## config.mk

```make
export PLATFORM = ihp-sg13g2
export DESIGN_NAME = calc_sequencer
export DESIGN_NICKNAME = d
export VERILOG_FILES = /design/src/rtl/calc_pkg.sv /design/src/rtl/key_event_detect.sv /design/src/rtl/calc_sequencer.sv
export SDC_FILE = /design/constraint.sdc
export NUM_CORES = 1
export LEC_CHECK = 0
export BUFFER_PORTS_ARGS = -buffer_cell sg13g2_buf_2
export CORE_UTILIZATION = 59
export DETAILED_ROUTE_END_ITERATION = 16
export PLACE_DENSITY = 0.87
export SLEW_MARGIN = 20
export SYNTH_ARGS = -nofsm -noshare
export SYNTH_HDL_FRONTEND = slang
export SYNTH_SLANG_ARGS = --single-unit
```

## constraint.sdc

```tcl
create_clock -name CLK -period 3.4 [get_ports CLK]
set_input_delay 0.34 -clock CLK [delete_from_list [all_inputs] [get_ports CLK]]
set_output_delay 0.34 -clock CLK [all_outputs]
set_load 0.01 [all_outputs]
```

## src/rtl/calc_pkg.sv

```systemverilog
// calc_pkg: shared state/op encodings and default key codes for the calculator sequencer
package calc_pkg;

    typedef enum logic [2:0] {ENTER_A, ENTER_B, EXEC, SHOW, ERR} state_t;

    typedef enum logic {ADD = 1'b0, SUB = 1'b1} op_t;

    localparam logic [3:0] DEF_KEY_ADD = 4'hA;
    localparam logic [3:0] DEF_KEY_SUB = 4'hB;
    localparam logic [3:0] DEF_KEY_EQ  = 4'hC;
    localparam logic [3:0] DEF_KEY_CLR = 4'hD;

    function automatic logic is_digit(input logic [3:0] c);
        return c <= 4'd9;
    endfunction

endpackage

```

## src/rtl/key_event_detect.sv

```systemverilog
// key_event_detect: one registered pulse per rising edge of key_trig, with the code captured on that edge
module key_event_detect (
    input  logic       CLK,
    input  logic       RESET,
    input  logic       key_trig,
    input  logic [3:0] key_code,
    output logic       key_evt,
    output logic [3:0] evt_code
);

    logic trig_d;

    // delay key_trig one cycle and flag the first cycle it is seen high
    always_ff @(posedge CLK) begin
        if (RESET) begin
            trig_d   <= 1'b0;
            key_evt  <= 1'b0;
            evt_code <= 4'd0;
        end else begin
            trig_d   <= key_trig;
            key_evt  <= key_trig & ~trig_d;
            evt_code <= key_code;
        end
    end

endmodule

```

## src/rtl/calc_sequencer.sv

```systemverilog
// calc_sequencer: keypad-driven operand/operator sequencing for the add/sub ALU; CALC_CHAIN_EN enables chained operations from SHOW
module calc_sequencer
    import calc_pkg::*;
#(
    parameter int         W       = 8,
    parameter int         ALU_LAT = 1,
    parameter logic [3:0] KEY_ADD = DEF_KEY_ADD,
    parameter logic [3:0] KEY_SUB = DEF_KEY_SUB,
    parameter logic [3:0] KEY_EQ  = DEF_KEY_EQ,
    parameter logic [3:0] KEY_CLR = DEF_KEY_CLR
) (
    input  logic         CLK,
    input  logic         RESET,
    input  logic         key_trig,
    input  logic [3:0]   key_code,
    input  logic [W-1:0] operand_in,
    input  logic [W-1:0] alu_result,
    input  logic         alu_ovf,
    output logic         clear_entry,
    output logic [W-1:0] op_a,
    output logic [W-1:0] op_b,
    output logic         op_sub,
    output logic         alu_start,
    output logic [W-1:0] disp_value,
    output logic         busy,
    output logic         err
);

    state_t       state, state_n;
    logic         evt;
    logic [3:0]   code;
    logic [W-1:0] res, res_n, op_a_n, op_b_n, disp_n;
    logic [3:0]   cnt, cnt_n;
    logic         op_sub_n, clear_n, start_n, is_op;

    key_event_detect u_key (
        .CLK      (CLK),
        .RESET    (RESET),
        .key_trig (key_trig),
        .key_code (key_code),
        .key_evt  (evt),
        .evt_code (code)
    );

    assign is_op = evt && (code == KEY_ADD || code == KEY_SUB);

    // next state and next register values; clear outranks everything, including ALU completion
    always_comb begin
        state_n  = state;
        op_a_n   = op_a;
        op_b_n   = op_b;
        op_sub_n = op_sub;
        res_n    = res;
        cnt_n    = cnt;
        clear_n  = 1'b0;
        start_n  = 1'b0;
        if (evt && code == KEY_CLR) begin
            state_n = ENTER_A;
            clear_n = 1'b1;
            op_a_n  = '0;
            op_b_n  = '0;
            res_n   = '0;
        end else begin
            case (state)
                ENTER_A: if (is_op) begin
                    op_a_n   = operand_in;
                    op_sub_n = (code == KEY_SUB) ? SUB : ADD;
                    clear_n  = 1'b1;
                    state_n  = ENTER_B;
                end
                ENTER_B: if (is_op) begin
                    op_sub_n = (code == KEY_SUB) ? SUB : ADD;
                end else if (evt && code == KEY_EQ) begin
                    op_b_n  = operand_in;
                    start_n = 1'b1;
                    cnt_n   = 4'(ALU_LAT);
                    state_n = EXEC;
                end
                EXEC: if (cnt == 4'd0) begin
                    state_n = alu_ovf ? ERR : SHOW;
                    res_n   = alu_ovf ? res : alu_result;
                end else begin
                    cnt_n = cnt - 4'd1;
                end
                SHOW: if (evt && is_digit(code)) begin
                    clear_n = 1'b1;
                    state_n = ENTER_A;
                end
`ifdef CALC_CHAIN_EN
                else if (is_op) begin
                    op_a_n   = res;
                    op_sub_n = (code == KEY_SUB) ? SUB : ADD;
                    clear_n  = 1'b1;
                    state_n  = ENTER_B;
                end
`endif
                default: ;
            endcase
        end
        disp_n = (state_n == SHOW) ? res_n :
                 (state_n == EXEC) ? op_b_n :
                 (state_n == ERR)  ? '0 : operand_in;
    end

    // state, datapath and registered outputs
    always_ff @(posedge CLK) begin
        if (RESET) begin
            state       <= ENTER_A;
            op_a        <= '0;
            op_b        <= '0;
            op_sub      <= 1'b0;
            res         <= '0;
            cnt         <= 4'd0;
            clear_entry <= 1'b0;
            alu_start   <= 1'b0;
            busy        <= 1'b0;
            err         <= 1'b0;
            disp_value  <= '0;
        end else begin
            state       <= state_n;
            op_a        <= op_a_n;
            op_b        <= op_b_n;
            op_sub      <= op_sub_n;
            res         <= res_n;
            cnt         <= cnt_n;
            clear_entry <= clear_n;
            alu_start   <= start_n;
            busy        <= (state_n == EXEC);
            err         <= (state_n == ERR);
            disp_value  <= disp_n;
        end
    end

endmodule

```

==> metrics.txt, run 1 <==
# TYPE chip_impl_metric gauge
chip_impl_metric{name="post_synth_num_cell_types",unit=""} 32
chip_impl_metric{name="yosys.area.top_type_share",unit=""} 0.5542
chip_impl_info{name="clock-root-buffer",value="buf_4"} 1
chip_impl_metric{name="share_of_final_layout_standard_cells_stronger_than_drive_strength_1",unit=""} 0.2378
chip_impl_metric{name="reg2reg_depth",unit=""} 8
chip_impl_metric{name="place_hpwl",unit="mm"} 6.170
chip_impl_metric{name="postCtsSetupBuffers",unit=""} 0
chip_impl_info{name="clock_tree_from_tritoncts",value="built"} 1
chip_impl_info{name="synth_top_cell_by_area",value="dfrbpq_1"} 1
chip_impl_metric{name="wl_metal3",unit="mm"} 2.958
chip_impl_info{name="worst_setup_path_end_kind",value="register"} 1
chip_impl_metric{name="crit_path_max_fanout",unit=""} 8
chip_impl_metric{name="die-height",unit="um"} 121.6
chip_impl_metric{name="port_buffers",unit=""} 52
chip_impl_metric{name="post-route-util",unit=""} 0.7400
chip_impl_metric{name="dieWidth",unit="um"} 121.6
chip_impl_metric{name="area_of_the_multi_input_gates",unit="um^2"} 1735
chip_impl_metric{name="cts-root-to-sink-buffers",unit=""} 2
chip_impl_metric{name="power.static_leakage",unit="nW"} 140.4
chip_impl_metric{name="clk-insertion-delay-late",unit="ns"} 0.23
chip_impl_metric{name="totalPowerFinal",unit="mW"} 1.073
chip_impl_metric{name="timing.critical_path.arrival",unit="ns"} 1.70
chip_impl_info{name="synthMostInstantiatedCell",value="dfrbpq_1"} 1
chip_impl_metric{name="synth_seq_cells",unit=""} 50
chip_impl_metric{name="timing.final.crit_period",unit="ns"} 1.608
chip_impl_metric{name="syn_inst",unit=""} 231
chip_impl_metric{name="globalRoute.totalOverflow",unit=""} 0
chip_impl_metric{name="place.gp.congestion",unit=""} 0.4668
chip_impl_metric{name="fin_tns_setup",unit="ns"} 0
chip_impl_metric{name="reg2reg_slack",unit="ns"} 1.79
chip_impl_metric{name="detail_route.drc_violations",unit=""} 0
chip_impl_metric{name="slew_headroom",unit=""} 0.8627
chip_impl_metric{name="nNetsFinal",unit=""} 369
chip_impl_info{name="worst_case_hold_path_end_point",value="u_key.key_evt$_SDFF_PP0_"} 1
chip_impl_metric{name="fin_clk_skew",unit="ns"} 0.004641
chip_impl_metric{name="starting_density_of_the_core",unit=""} 0.6186
chip_impl_metric{name="final_hold_violation_count",unit=""} 0
chip_impl_metric{name="post_cts_hold_buffer_count",unit=""} 0
chip_impl_metric{name="wl_on_metal2",unit="mm"} 4.482
chip_impl_metric{name="finalCritPeriodShare",unit=""} 0.4731
chip_impl_metric{name="worst_slack",unit="ns"} 1.792
chip_impl_metric{name="ir_drop_worst_case_vdd",unit="V"} 0.002980
chip_impl_info{name="r2r-end",value="disp_value[2]$_SDFF_PP0_"} 1
chip_impl_metric{name="powerDensity",unit="nW/um^2"} 202.9
chip_impl_metric{name="sink_count",unit=""} 50
chip_impl_metric{name="synth_area",unit="um^2"} 4420
chip_impl_metric{name="cts-htree-levels",unit=""} 3
chip_impl_metric{name="cts-buffers-inserted",unit=""} 9
chip_impl_metric{name="grt_resource_usage_total",unit=""} 0.07458
chip_impl_metric{name="largest_net_degree_at_the_start_of_global_routing",unit=""} 9
chip_impl_info{name="yosys_most_used_dff",value="dfrbpq_1"} 1
chip_impl_info{name="worst_hold_path_type",value="register to register"} 1
chip_impl_metric{name="synth-seq-area-share",unit=""} 0.5542
chip_impl_metric{name="std_cell_rows",unit=""} 22
chip_impl_metric{name="antenna_cells",unit=""} 0
chip_impl_info{name="startpoint_kind_of_the_worst_setup_timing_path",value="register"} 1
chip_impl_metric{name="drtAntennaViolNets",unit=""} 0
chip_impl_metric{name="routed_wirelength",unit="mm"} 7.688
chip_impl_metric{name="max_cap_violations",unit=""} 0
chip_impl_metric{name="detail_route_metal4_wl",unit="um"} 247
chip_impl_metric{name="netSwitchingPower",unit="mW"} 0.1530
chip_impl_metric{name="netSwitchingFraction",unit=""} 0.1426
chip_impl_metric{name="clockPowerShare",unit=""} 0.214
chip_impl_metric{name="vias",unit=""} 1886
chip_impl_metric{name="timing.hold.ws",unit="ns"} 0.2343
chip_impl_metric{name="yosys_warnings",unit=""} 1
chip_impl_info{name="setup.worst_path.class",value="register to register"} 1
chip_impl_metric{name="first_pass_iters",unit=""} 4
chip_impl_metric{name="ios",unit=""} 53
chip_impl_metric{name="antenna_violations_before_repair",unit=""} 0
chip_impl_metric{name="ff_latch_area",unit="um^2"} 2449
chip_impl_metric{name="maxSlewViolCount",unit=""} 0
chip_impl_info{name="worstHoldStart",value="u_key.trig_d$_SDFF_PP0_"} 1
chip_impl_info{name="synth.area.top_cells",value="dfrbpq_1, mux2_2, nand2_1"} 1
chip_impl_metric{name="final-setup-viol-count",unit=""} 0
chip_impl_metric{name="combPwrFrac",unit=""} 0.036
chip_impl_metric{name="layout.filler_cells",unit=""} 337
chip_impl_metric{name="first_global_vias",unit=""} 1929
chip_impl_metric{name="timing_worst_slew_pin_value",unit="ns"} 0.3442
chip_impl_metric{name="intPower",unit="mW"} 0.9195
chip_impl_metric{name="tapcell.inserted",unit=""} 0
chip_impl_metric{name="max_freq",unit="GHz"} 0.6217
chip_impl_metric{name="seq_power_share",unit=""} 0.749
chip_impl_metric{name="area_growth",unit="%"} 19.62
chip_impl_info{name="synth.cells.most_frequent",value="dfrbpq_1, nand2_1, o21ai_1"} 1
chip_impl_info{name="setup_repair_after_global_routing_missed_its_margin",value="false"} 1
chip_impl_metric{name="vias_per_cell",unit=""} 5.404
chip_impl_metric{name="core",unit="um^2"} 7145
chip_impl_metric{name="cts.repair.resized",unit=""} 0
chip_impl_metric{name="fp.dieArea",unit="um^2"} 14770
chip_impl_metric{name="drv_fanout",unit=""} 0
chip_impl_metric{name="cp.required",unit="ns"} 3.49
chip_impl_metric{name="drt_iter0_markers",unit=""} 163
chip_impl_metric{name="postSynthAreaPerCell",unit="um^2"} 19.13
chip_impl_metric{name="hold_path_cells",unit=""} 1
chip_impl_info{name="reg2reg_from",value="cnt[0]$_SDFFE_PP0P_"} 1
chip_impl_info{name="outcome",value="completed"} 1
chip_impl_metric{name="avgRoutedWirePerCell",unit="um"} 22.03
chip_impl_metric{name="worst_setup_hold_path_clk_slew",unit="ns"} 0.05
chip_impl_metric{name="placement.setup.worst_slack",unit="ns"} 1.822
chip_impl_metric{name="grt_first_pass_wirelength",unit="mm"} 12.08
## through the flow
stage          cell area, um^2  cells
3_3_place_gp              5124    334
5_1_grt                   5287    349
3_5_place_dp              5124    334
6_report                  5287    349
2_1_floorplan             4776    280
4_1_cts                   5287    349
## kinds of logic after synthesis
kind of cell           share of synthesized area
AOI/OAI and AO/OA                         0.1285
buffers and inverters                    0.05173
DFF                                       0.5542
muxes                                    0.07471
other                                   0.001642
and+or+nand+nor                           0.1892
## per-layer routing
metal,share of wire,global-route usage,vias to the layer above
Metal5,0,0,-
Metal3,0.38,0.1054,62
Metal4,0.032,0,0
Metal1,-,-,1023
Metal2,0.58,0.2048,801
## worst max-delay path by stage
stage / start / end / depth (start not counted)
final: cnt[0]$_SDFFE_PP0P_ / disp_value[2]$_SDFF_PP0_ / 8
after global routing: state[2]$_SDFF_PP0_ / disp_value[2]$_SDFF_PP0_ / 8
after CTS: cnt[0]$_SDFFE_PP0P_ / disp_value[2]$_SDFF_PP0_ / 8
after detailed placement: state[2]$_SDFF_PP0_ / disp_value[2]$_SDFF_PP0_ / 8
after global placement: cnt[0]$_SDFFE_PP0P_ / disp_value[2]$_SDFF_PP0_ / 8
after floorplan: state[1]$_SDFF_PP0_ / disp_value[0]$_SDFF_PP0_ / 9
## placed cells by master (no fill, tap or decap), types with 2 or more instances in the layout
master / instances
mux2_1: 5
inv_1: 8
buf_1: 13
or2_1: 3
nand2_1: 29
nor2b_1: 11
nand2b_1: 5
a21oi_1: 15
dfrbpq_1: 50
and2_1: 14
a22oi_1: 2
mux2_2: 12
nor2_2: 2
a21oi_2: 3
nand3_1: 5
nor3_1: 2
buf_2: 52
buf_4: 9
a221oi_1: 10
o21ai_1: 23
nor2_1: 17
tiehi: 50
## worst max-delay path: stages, from the launching register on
cell      delay, ns
dfrbpq_1       0.22
or4_1          0.25
nor2_2         0.12
a21oi_2        0.08
o21ai_1        0.10
buf_1          0.20
buf_1          0.21
o21ai_1        0.11
a221oi_1       0.17
## power by group through the flow
stage	clock (mW)	combinational, mW	sequential [mW]
finish	0.230	0.0389	0.804
global route	0.257	0.0441	0.803
CTS	0.237	0.0381	0.803
detailed placement	0	0.0381	0.815
global placement	0	0.0374	0.815
floorplan	0	0.0211	0.815
## layout make-up
type	instances	share of cell area
clock buffers	9	0.02471
clock inverters	6	0.006177
inverters	2	0.002059
multi-input cells	167	0.3281
flip-flops and latches	50	0.4633
tie cells	50	0.06863
repair buffers	65	0.1071
## registers in the layout (all words and copies together) (netlist names), 3 cells and up
name / cells
disp_value: 8
op_a: 8
op_b: 8
res: 8
cnt: 4
u_key.evt_code: 4
state: 3
No activity file was read; power rests on OpenSTA's default activity.
==> run 2: changes to the inputs <==
Settings changed: ABC_AREA set to 1, CORE_UTILIZATION 59 to 55, PLACE_DENSITY 0.87 to 0.81.
Clock period 3.4 ns to 1.6 ns, I/O delays scaled along.
==> run 2 against run 1 <==
Net effect: cell count rose by 23%; clock power rose by 110%; combinational power rose to 2.5 times the previous value; sequential share of layout area fell by 2.4 points; hold slack got worse by 0.15 ns; critical endpoint is now disp_value[3]$_SDFF_PP0_.
==> metrics.txt, run 2 <==
# TYPE chip_impl_metric gauge
chip_impl_info{name="outcome",value="completed"} 1
chip_impl_metric{name="clockPowerShare",unit=""} 0.211
chip_impl_metric{name="tapcell.inserted",unit=""} 0
chip_impl_metric{name="synth_seq_cells",unit=""} 50
chip_impl_info{name="setup.worst_path.class",value="register to register"} 1
chip_impl_metric{name="dieWidth",unit="um"} 125.1
chip_impl_metric{name="netSwitchingPower",unit="mW"} 0.3251
chip_impl_info{name="layout_commonest_cell",value="buf_2"} 1
chip_impl_metric{name="postSynthAreaPerCell",unit="um^2"} 14.98
chip_impl_metric{name="syn_inst",unit=""} 298
chip_impl_metric{name="vias_per_cell",unit=""} 5.053
chip_impl_metric{name="detail_route.drc_violations",unit=""} 0
chip_impl_metric{name="ff_latch_area",unit="um^2"} 2449
chip_impl_metric{name="max_cap_violations",unit=""} 0
chip_impl_info{name="clock_tree_from_tritoncts",value="built"} 1
chip_impl_metric{name="grt_resource_usage_total",unit=""} 0.07671
chip_impl_metric{name="vias",unit=""} 2178
chip_impl_info{name="synthMostInstantiatedCell",value="dfrbpq_1"} 1
chip_impl_metric{name="timing_worst_slew_pin_value",unit="ns"} 0.1800
chip_impl_metric{name="layout.filler_cells",unit=""} 391
chip_impl_metric{name="post_cts_hold_buffer_count",unit=""} 0
chip_impl_metric{name="place.gp.congestion",unit=""} 0.5078
chip_impl_metric{name="fin_clk_skew",unit="ns"} 0.003916
chip_impl_info{name="synth_top_cell_by_area",value="dfrbpq_1"} 1
chip_impl_metric{name="antenna_violations_before_repair",unit=""} 0
chip_impl_metric{name="combPwrFrac",unit=""} 0.042
chip_impl_metric{name="intPower",unit="mW"} 1.964
chip_impl_info{name="synth.cells.most_frequent",value="dfrbpq_1, nand2_1, nor2_1"} 1
chip_impl_metric{name="drv_fanout",unit=""} 0
chip_impl_metric{name="cts-buffers-inserted",unit=""} 9
chip_impl_metric{name="crit_path_max_fanout",unit=""} 6
chip_impl_metric{name="max_freq",unit="GHz"} 0.7130
chip_impl_metric{name="cp.required",unit="ns"} 1.72
chip_impl_metric{name="power.static_leakage",unit="nW"} 163.5
chip_impl_metric{name="die-height",unit="um"} 125.1
chip_impl_metric{name="netSwitchingFraction",unit=""} 0.1420
chip_impl_metric{name="grt_first_pass_wirelength",unit="mm"} 13.31
chip_impl_info{name="setup_repair_after_global_routing_missed_its_margin",value="false"} 1
chip_impl_info{name="kind_of_cell_adding_the_most_delay_to_the_critical_path",value="simple AND/OR/NAND/NOR gates"} 1
chip_impl_metric{name="starting_density_of_the_core",unit=""} 0.5722
chip_impl_metric{name="final-setup-viol-count",unit=""} 0
chip_impl_metric{name="routed_wirelength",unit="mm"} 8.355
chip_impl_metric{name="worst_setup_hold_path_clk_slew",unit="ns"} 0.05
chip_impl_info{name="mostFrequentLayoutCells",value="buf_2, dfrbpq_1, tiehi, nand2_1, nor2_1"} 1
chip_impl_metric{name="core",unit="um^2"} 7804
chip_impl_info{name="critPathSlowestCell",value="dfrbpq_1"} 1
chip_impl_metric{name="largest_net_degree_at_the_start_of_global_routing",unit=""} 9
chip_impl_info{name="clock-root-buffer",value="buf_4"} 1
chip_impl_info{name="worst_hold_path_type",value="input port to register"} 1
chip_impl_metric{name="area_of_the_multi_input_gates",unit="um^2"} 1751
chip_impl_info{name="yosys_most_used_dff",value="dfrbpq_1"} 1
chip_impl_info{name="path_cells",value="nor2_2, nand3_1, nor3_2, nor2b_2, nor2b_2, nor2b_2, nand2_2, inv_2, buf_1, nor2_1, nor2_1, nor2b_1"} 1
chip_impl_metric{name="clk-insertion-delay-late",unit="ns"} 0.23
chip_impl_metric{name="powerDensity",unit="nW/um^2"} 410.8
chip_impl_metric{name="first_pass_iters",unit=""} 4
chip_impl_metric{name="nNetsFinal",unit=""} 451
chip_impl_metric{name="timing.final.crit_period",unit="ns"} 1.403
chip_impl_metric{name="first_global_vias",unit=""} 2231
chip_impl_metric{name="cts-root-to-sink-buffers",unit=""} 2
chip_impl_metric{name="post-route-util",unit=""} 0.7143
chip_impl_metric{name="globalRoute.totalOverflow",unit=""} 0
chip_impl_metric{name="antenna_cells",unit=""} 0
chip_impl_info{name="startpoint_kind_of_the_worst_setup_timing_path",value="register"} 1
chip_impl_metric{name="ios",unit=""} 53
chip_impl_metric{name="seq_power_share",unit=""} 0.747
chip_impl_metric{name="ir_drop_worst_case_vdd",unit="V"} 0.003012
chip_impl_metric{name="sink_count",unit=""} 50
chip_impl_metric{name="timing.critical_path.arrival",unit="ns"} 1.52
chip_impl_metric{name="maxSlewViolCount",unit=""} 0
chip_impl_metric{name="drt_iter0_markers",unit=""} 98
chip_impl_metric{name="yosys.area.top_type_share",unit=""} 0.5486
chip_impl_metric{name="cts-htree-levels",unit=""} 3
chip_impl_metric{name="port_buffers",unit=""} 52
chip_impl_metric{name="synth_area",unit="um^2"} 4465
chip_impl_metric{name="max_stage_delay",unit="ns"} 0.22
chip_impl_info{name="crit_path_frequent_cell",value="nor2b_2"} 1
chip_impl_info{name="synth.area.top_cells",value="dfrbpq_1, nand2_1, a21oi_1"} 1
chip_impl_info{name="worst_setup_path_end_kind",value="register"} 1
chip_impl_metric{name="fp.dieArea",unit="um^2"} 15650
chip_impl_metric{name="avgRoutedWirePerCell",unit="um"} 19.39
chip_impl_metric{name="area_growth",unit="%"} 24.83
chip_impl_metric{name="fin_tns_setup",unit="ns"} 0
chip_impl_metric{name="final_hold_violation_count",unit=""} 0
chip_impl_metric{name="critical_path.n_buffers_inverters",unit=""} 2
chip_impl_metric{name="share_of_final_layout_standard_cells_stronger_than_drive_strength_1",unit=""} 0.1694
chip_impl_metric{name="yosys_warnings",unit=""} 1
chip_impl_metric{name="place_hpwl",unit="mm"} 6.680
chip_impl_metric{name="post_synth_num_cell_types",unit=""} 21
chip_impl_metric{name="std_cell_rows",unit=""} 23
chip_impl_metric{name="finalCritPeriodShare",unit=""} 0.8766
chip_impl_metric{name="drtAntennaViolNets",unit=""} 0
chip_impl_metric{name="slew_headroom",unit=""} 0.9282
chip_impl_metric{name="synth-seq-area-share",unit=""} 0.5486
[run 2: power by group through the flow]
stage	clock network [mW]	registers (mW)	logic, mW
after floorplan	0	1.73	0.0495
after global placement	0	1.73	0.0932
after detailed placement	0	1.73	0.0949
after CTS	0.500	1.71	0.0954
after global routing	0.548	1.71	0.110
final	0.483	1.71	0.0973
[run 2: area by class of cell]
| cell class | count | area share |
|---|---|---|
| tie cells | 50 | 0.06510 |
| flip-flops and latches | 50 | 0.4395 |
| inverters | 33 | 0.03483 |
| repair buffers | 77 | 0.1172 |
| clock inverters | 6 | 0.005859 |
| multi-input cells | 206 | 0.3141 |
| clock buffers | 9 | 0.02344 |
[run 2: what timing repair did]
action,in CTS,in global routing
gates resized for setup,0,2
setup endpoints to repair,0,7
setup buffers,0,5
[run 2: stage by stage]
stage | hold slack (ns) | instance area, um^2 | std cells | total power [mW] | setup slack (ns)
after CTS | 0.06924 | 5527 | 426 | 2.304 | 0.1217
final | 0.08069 | 5574 | 431 | 2.290 | 0.1975
after global placement | 0.2296 | 5363 | 411 | 1.825 | 0.2063
after floorplan | 0.2212 | 4821 | 347 | 1.783 | 0.1813
after global routing | 0.04679 | 5574 | 431 | 2.365 | 0.04683
after detailed placement | 0.2391 | 5363 | 411 | 1.827 | 0.1333
[run 2: path summary, 6_finish.rpt]
check / cells past startpoint / slack (ns) / startpoint / to
worst max-delay path: 12 / 0.20 / cnt[0]$_SDFFE_PP0P_ / disp_value[3]$_SDFF_PP0_
worst min register to register: 1 / 0.25 / u_key.trig_d$_SDFF_PP0_ / u_key.key_evt$_SDFF_PP0_
worst min-delay path: 2 / 0.08 / key_code[3] / u_key.evt_code[3]$_SDFF_PP0_
worst max register to register: 12 / 0.20 / cnt[0]$_SDFFE_PP0P_ / disp_value[3]$_SDFF_PP0_
[run 2: cell families (layout without fill, tap and decap cells)]
logic type	count (synthesis)	after routing	synth area share
simple gates	155	155	0.2861
other cells	1	50	0.001625
buf+inv	41	125	0.06014
compound gates	51	51	0.1036
flops	50	50	0.5486
[run 2: per-layer routing]
layer	vias to the layer above	GRT usage	wire length, um
Metal1	1197	-	-
Metal2	932	0.2061	4611
Metal3	49	0.1127	3470
Metal4	0	0	273
Metal5	-	0	0
==> run 3: changes to the inputs <==
Settings changed: ABC_AREA 1 to unset.
==> run 3 against run 2 <==
Net effect: critical path depth decreased by 6; via count decreased by 10%; die area decreased by 0.73%; first-iteration DRC count increased by 20%; worst setup slack got worse by 0.034 ns; hold slack got worse by 0.0044 ns; clock power increased by 1%; utilization decreased by 2.7 points; non-clock buffer count decreased by 7; combinational power decreased by 14%; clock skew increased by 0.0017 ns; count of clock-buffer cells in the layout unchanged.
==> metrics.txt, run 3 (synthesized netlist as in run 1, its figures left out) <==
# TYPE chip_impl_metric gauge
chip_impl_info{name="outcome",value="completed"} 1
chip_impl_metric{name="detail_route.drc_violations",unit=""} 0
chip_impl_metric{name="std_cell_rows",unit=""} 23
chip_impl_metric{name="wl_on_metal2",unit="mm"} 4.466
chip_impl_info{name="worst_hold_path_type",value="input port to register"} 1
chip_impl_metric{name="hold_path_cells",unit=""} 2
chip_impl_info{name="clock_tree_from_tritoncts",value="built"} 1
chip_impl_metric{name="die-height",unit="um"} 124.6
chip_impl_metric{name="place.gp.congestion",unit=""} 0.4669
chip_impl_metric{name="fin_tns_setup",unit="ns"} 0
chip_impl_metric{name="grt_first_pass_wirelength",unit="mm"} 12.30
chip_impl_metric{name="powerDensity",unit="nW/um^2"} 427.8
chip_impl_metric{name="final-setup-viol-count",unit=""} 0
chip_impl_metric{name="place_hpwl",unit="mm"} 6.206
chip_impl_metric{name="critical_path.n_buffers_inverters",unit=""} 1
chip_impl_metric{name="starting_density_of_the_core",unit=""} 0.5694
chip_impl_info{name="layout_commonest_cell",value="buf_2"} 1
chip_impl_metric{name="fp.dieArea",unit="um^2"} 15540
chip_impl_metric{name="max_freq",unit="GHz"} 0.6962
chip_impl_metric{name="first_pass_iters",unit=""} 4
chip_impl_metric{name="critical_path_cell_count",unit=""} 6
chip_impl_info{name="kind_of_cell_adding_the_most_delay_to_the_critical_path",value="simple AND/OR/NAND/NOR gates"} 1
chip_impl_metric{name="post-route-util",unit=""} 0.6870
chip_impl_metric{name="vias_per_cell",unit=""} 5.514
chip_impl_info{name="startpoint_kind_of_the_worst_setup_timing_path",value="register"} 1
chip_impl_metric{name="max_stage_delay",unit="ns"} 0.24
chip_impl_metric{name="ir_drop_worst_case_vdd",unit="V"} 0.005075
chip_impl_metric{name="finalCritPeriodShare",unit=""} 0.8978
chip_impl_info{name="critPathSlowestCell",value="nand4_1"} 1
chip_impl_metric{name="share_of_final_layout_standard_cells_stronger_than_drive_strength_1",unit=""} 0.2401
chip_impl_metric{name="cts-root-to-sink-buffers",unit=""} 2
chip_impl_metric{name="post_cts_hold_buffer_count",unit=""} 0
chip_impl_metric{name="wl_metal3",unit="mm"} 2.935
chip_impl_metric{name="maxSlewViolCount",unit=""} 0
chip_impl_metric{name="reg2reg_depth",unit=""} 6
chip_impl_metric{name="drtAntennaViolNets",unit=""} 0
chip_impl_metric{name="cts-htree-levels",unit=""} 3
chip_impl_metric{name="sink_count",unit=""} 50
chip_impl_metric{name="grt_resource_usage_total",unit=""} 0.07206
chip_impl_info{name="worst_setup_path_end_kind",value="register"} 1
chip_impl_metric{name="largest_net_degree_at_the_start_of_global_routing",unit=""} 9
chip_impl_metric{name="antenna_cells",unit=""} 0
chip_impl_metric{name="first_global_vias",unit=""} 1930
chip_impl_metric{name="placement.setup.worst_slack",unit="ns"} 0.1406
chip_impl_metric{name="drt_iter0_markers",unit=""} 118
chip_impl_metric{name="power.static_leakage",unit="nW"} 178.9
chip_impl_info{name="mostFrequentLayoutCells",value="buf_2, dfrbpq_1, tiehi, nand2_1, o21ai_1"} 1
chip_impl_info{name="setup.worst_path.class",value="register to register"} 1
chip_impl_metric{name="fin_clk_skew",unit="ns"} 0.005597
chip_impl_metric{name="max_cap_violations",unit=""} 0
chip_impl_metric{name="core",unit="um^2"} 7762
chip_impl_info{name="setup_repair_after_global_routing_missed_its_margin",value="false"} 1
chip_impl_metric{name="slew_headroom",unit=""} 0.8942
chip_impl_metric{name="area_growth",unit="%"} 20.65
chip_impl_metric{name="globalRoute.totalOverflow",unit=""} 0
chip_impl_metric{name="worst_setup_hold_path_clk_slew",unit="ns"} 0.05
chip_impl_metric{name="crit_path_max_fanout",unit=""} 8
chip_impl_info{name="path_cells",value="nor2b_1, nand4_1, buf_1, mux2_2, o21ai_1, a221oi_1"} 1
chip_impl_metric{name="final_hold_violation_count",unit=""} 0
chip_impl_metric{name="ios",unit=""} 53
chip_impl_metric{name="timing_worst_slew_pin_value",unit="ns"} 0.2653
chip_impl_metric{name="clk-insertion-delay-late",unit="ns"} 0.23
chip_impl_metric{name="timing.final.crit_period",unit="ns"} 1.436
chip_impl_metric{name="detail_route_metal4_wl",unit="um"} 383
chip_impl_metric{name="dpl_cell_area",unit="um^2"} 5147
chip_impl_metric{name="finish.instance_area",unit="um^2"} 5333
chip_impl_metric{name="antenna_violations_before_repair",unit=""} 0
chip_impl_metric{name="cp.required",unit="ns"} 1.68
chip_impl_metric{name="nNetsFinal",unit=""} 374
chip_impl_metric{name="cts-buffers-inserted",unit=""} 9
chip_impl_metric{name="drv_fanout",unit=""} 0
chip_impl_metric{name="totalPowerFinal",unit="mW"} 2.281
chip_impl_metric{name="dieWidth",unit="um"} 124.6
chip_impl_metric{name="vias",unit=""} 1952
chip_impl_metric{name="worst_slack",unit="ns"} 0.1636
chip_impl_metric{name="timing.critical_path.arrival",unit="ns"} 1.52
chip_impl_metric{name="avgRoutedWirePerCell",unit="um"} 22.05
chip_impl_info{name="clock-root-buffer",value="buf_4"} 1
chip_impl_metric{name="routed_wirelength",unit="mm"} 7.806
chip_impl_metric{name="tapcell.inserted",unit=""} 0
chip_impl_metric{name="port_buffers",unit=""} 52
==> run 3: area by class of cell <==
type	instances	area (um^2)
sequential	50	2449
fill	377	2429
tie	50	362.9
multi-input combinational	167	1735
clock inverter	6	32.66
timing repair buffer	70	611.5
clock buffer	9	130.6
inverter	2	10.89
==> run 3: repair_timing <==
action / CTS / global route
endpoints found under the setup margin: 0 / 3
hold endpoints to repair: 0 / 0
resized for setup: 0 / 2
setup buffers: 0 / 2
==> run 3: path summary, 6_finish.rpt <==
check                               start                           end  slack (ns)
setup reg to reg      state[0]$_SDFF_PP0_      disp_value[0]$_SDFF_PP0_        0.16
setup / recovery      state[0]$_SDFF_PP0_      disp_value[0]$_SDFF_PP0_        0.16
hold / removal                key_code[1]  u_key.evt_code[1]$_SDFF_PP0_        0.08
hold reg to reg   u_key.trig_d$_SDFF_PP0_      u_key.key_evt$_SDFF_PP0_        0.24
==> run 3: where the power goes <==
group          internal, mW  switching [mW]
clock network         0.219           0.271
registers              1.70         0.00603
logic                0.0339          0.0494
total                  1.95           0.326
==> run 3: metal layers <==
layer,GRT usage,vias up,part of all wire
Metal3,0.09369,69,0.38
Metal1,-,1036,-
Metal5,0,-,0.0027
Metal2,0.2080,845,0.57
Metal4,0.002147,2,0.049
==> run 3: metrics by stage <==
step,hold WS [ns],std cells
finish,0.07634,354
global placement,0.2241,337
detailed placement,0.2250,337
CTS,0.06329,352
global route,0.04967,354
floorplan,0.2144,280
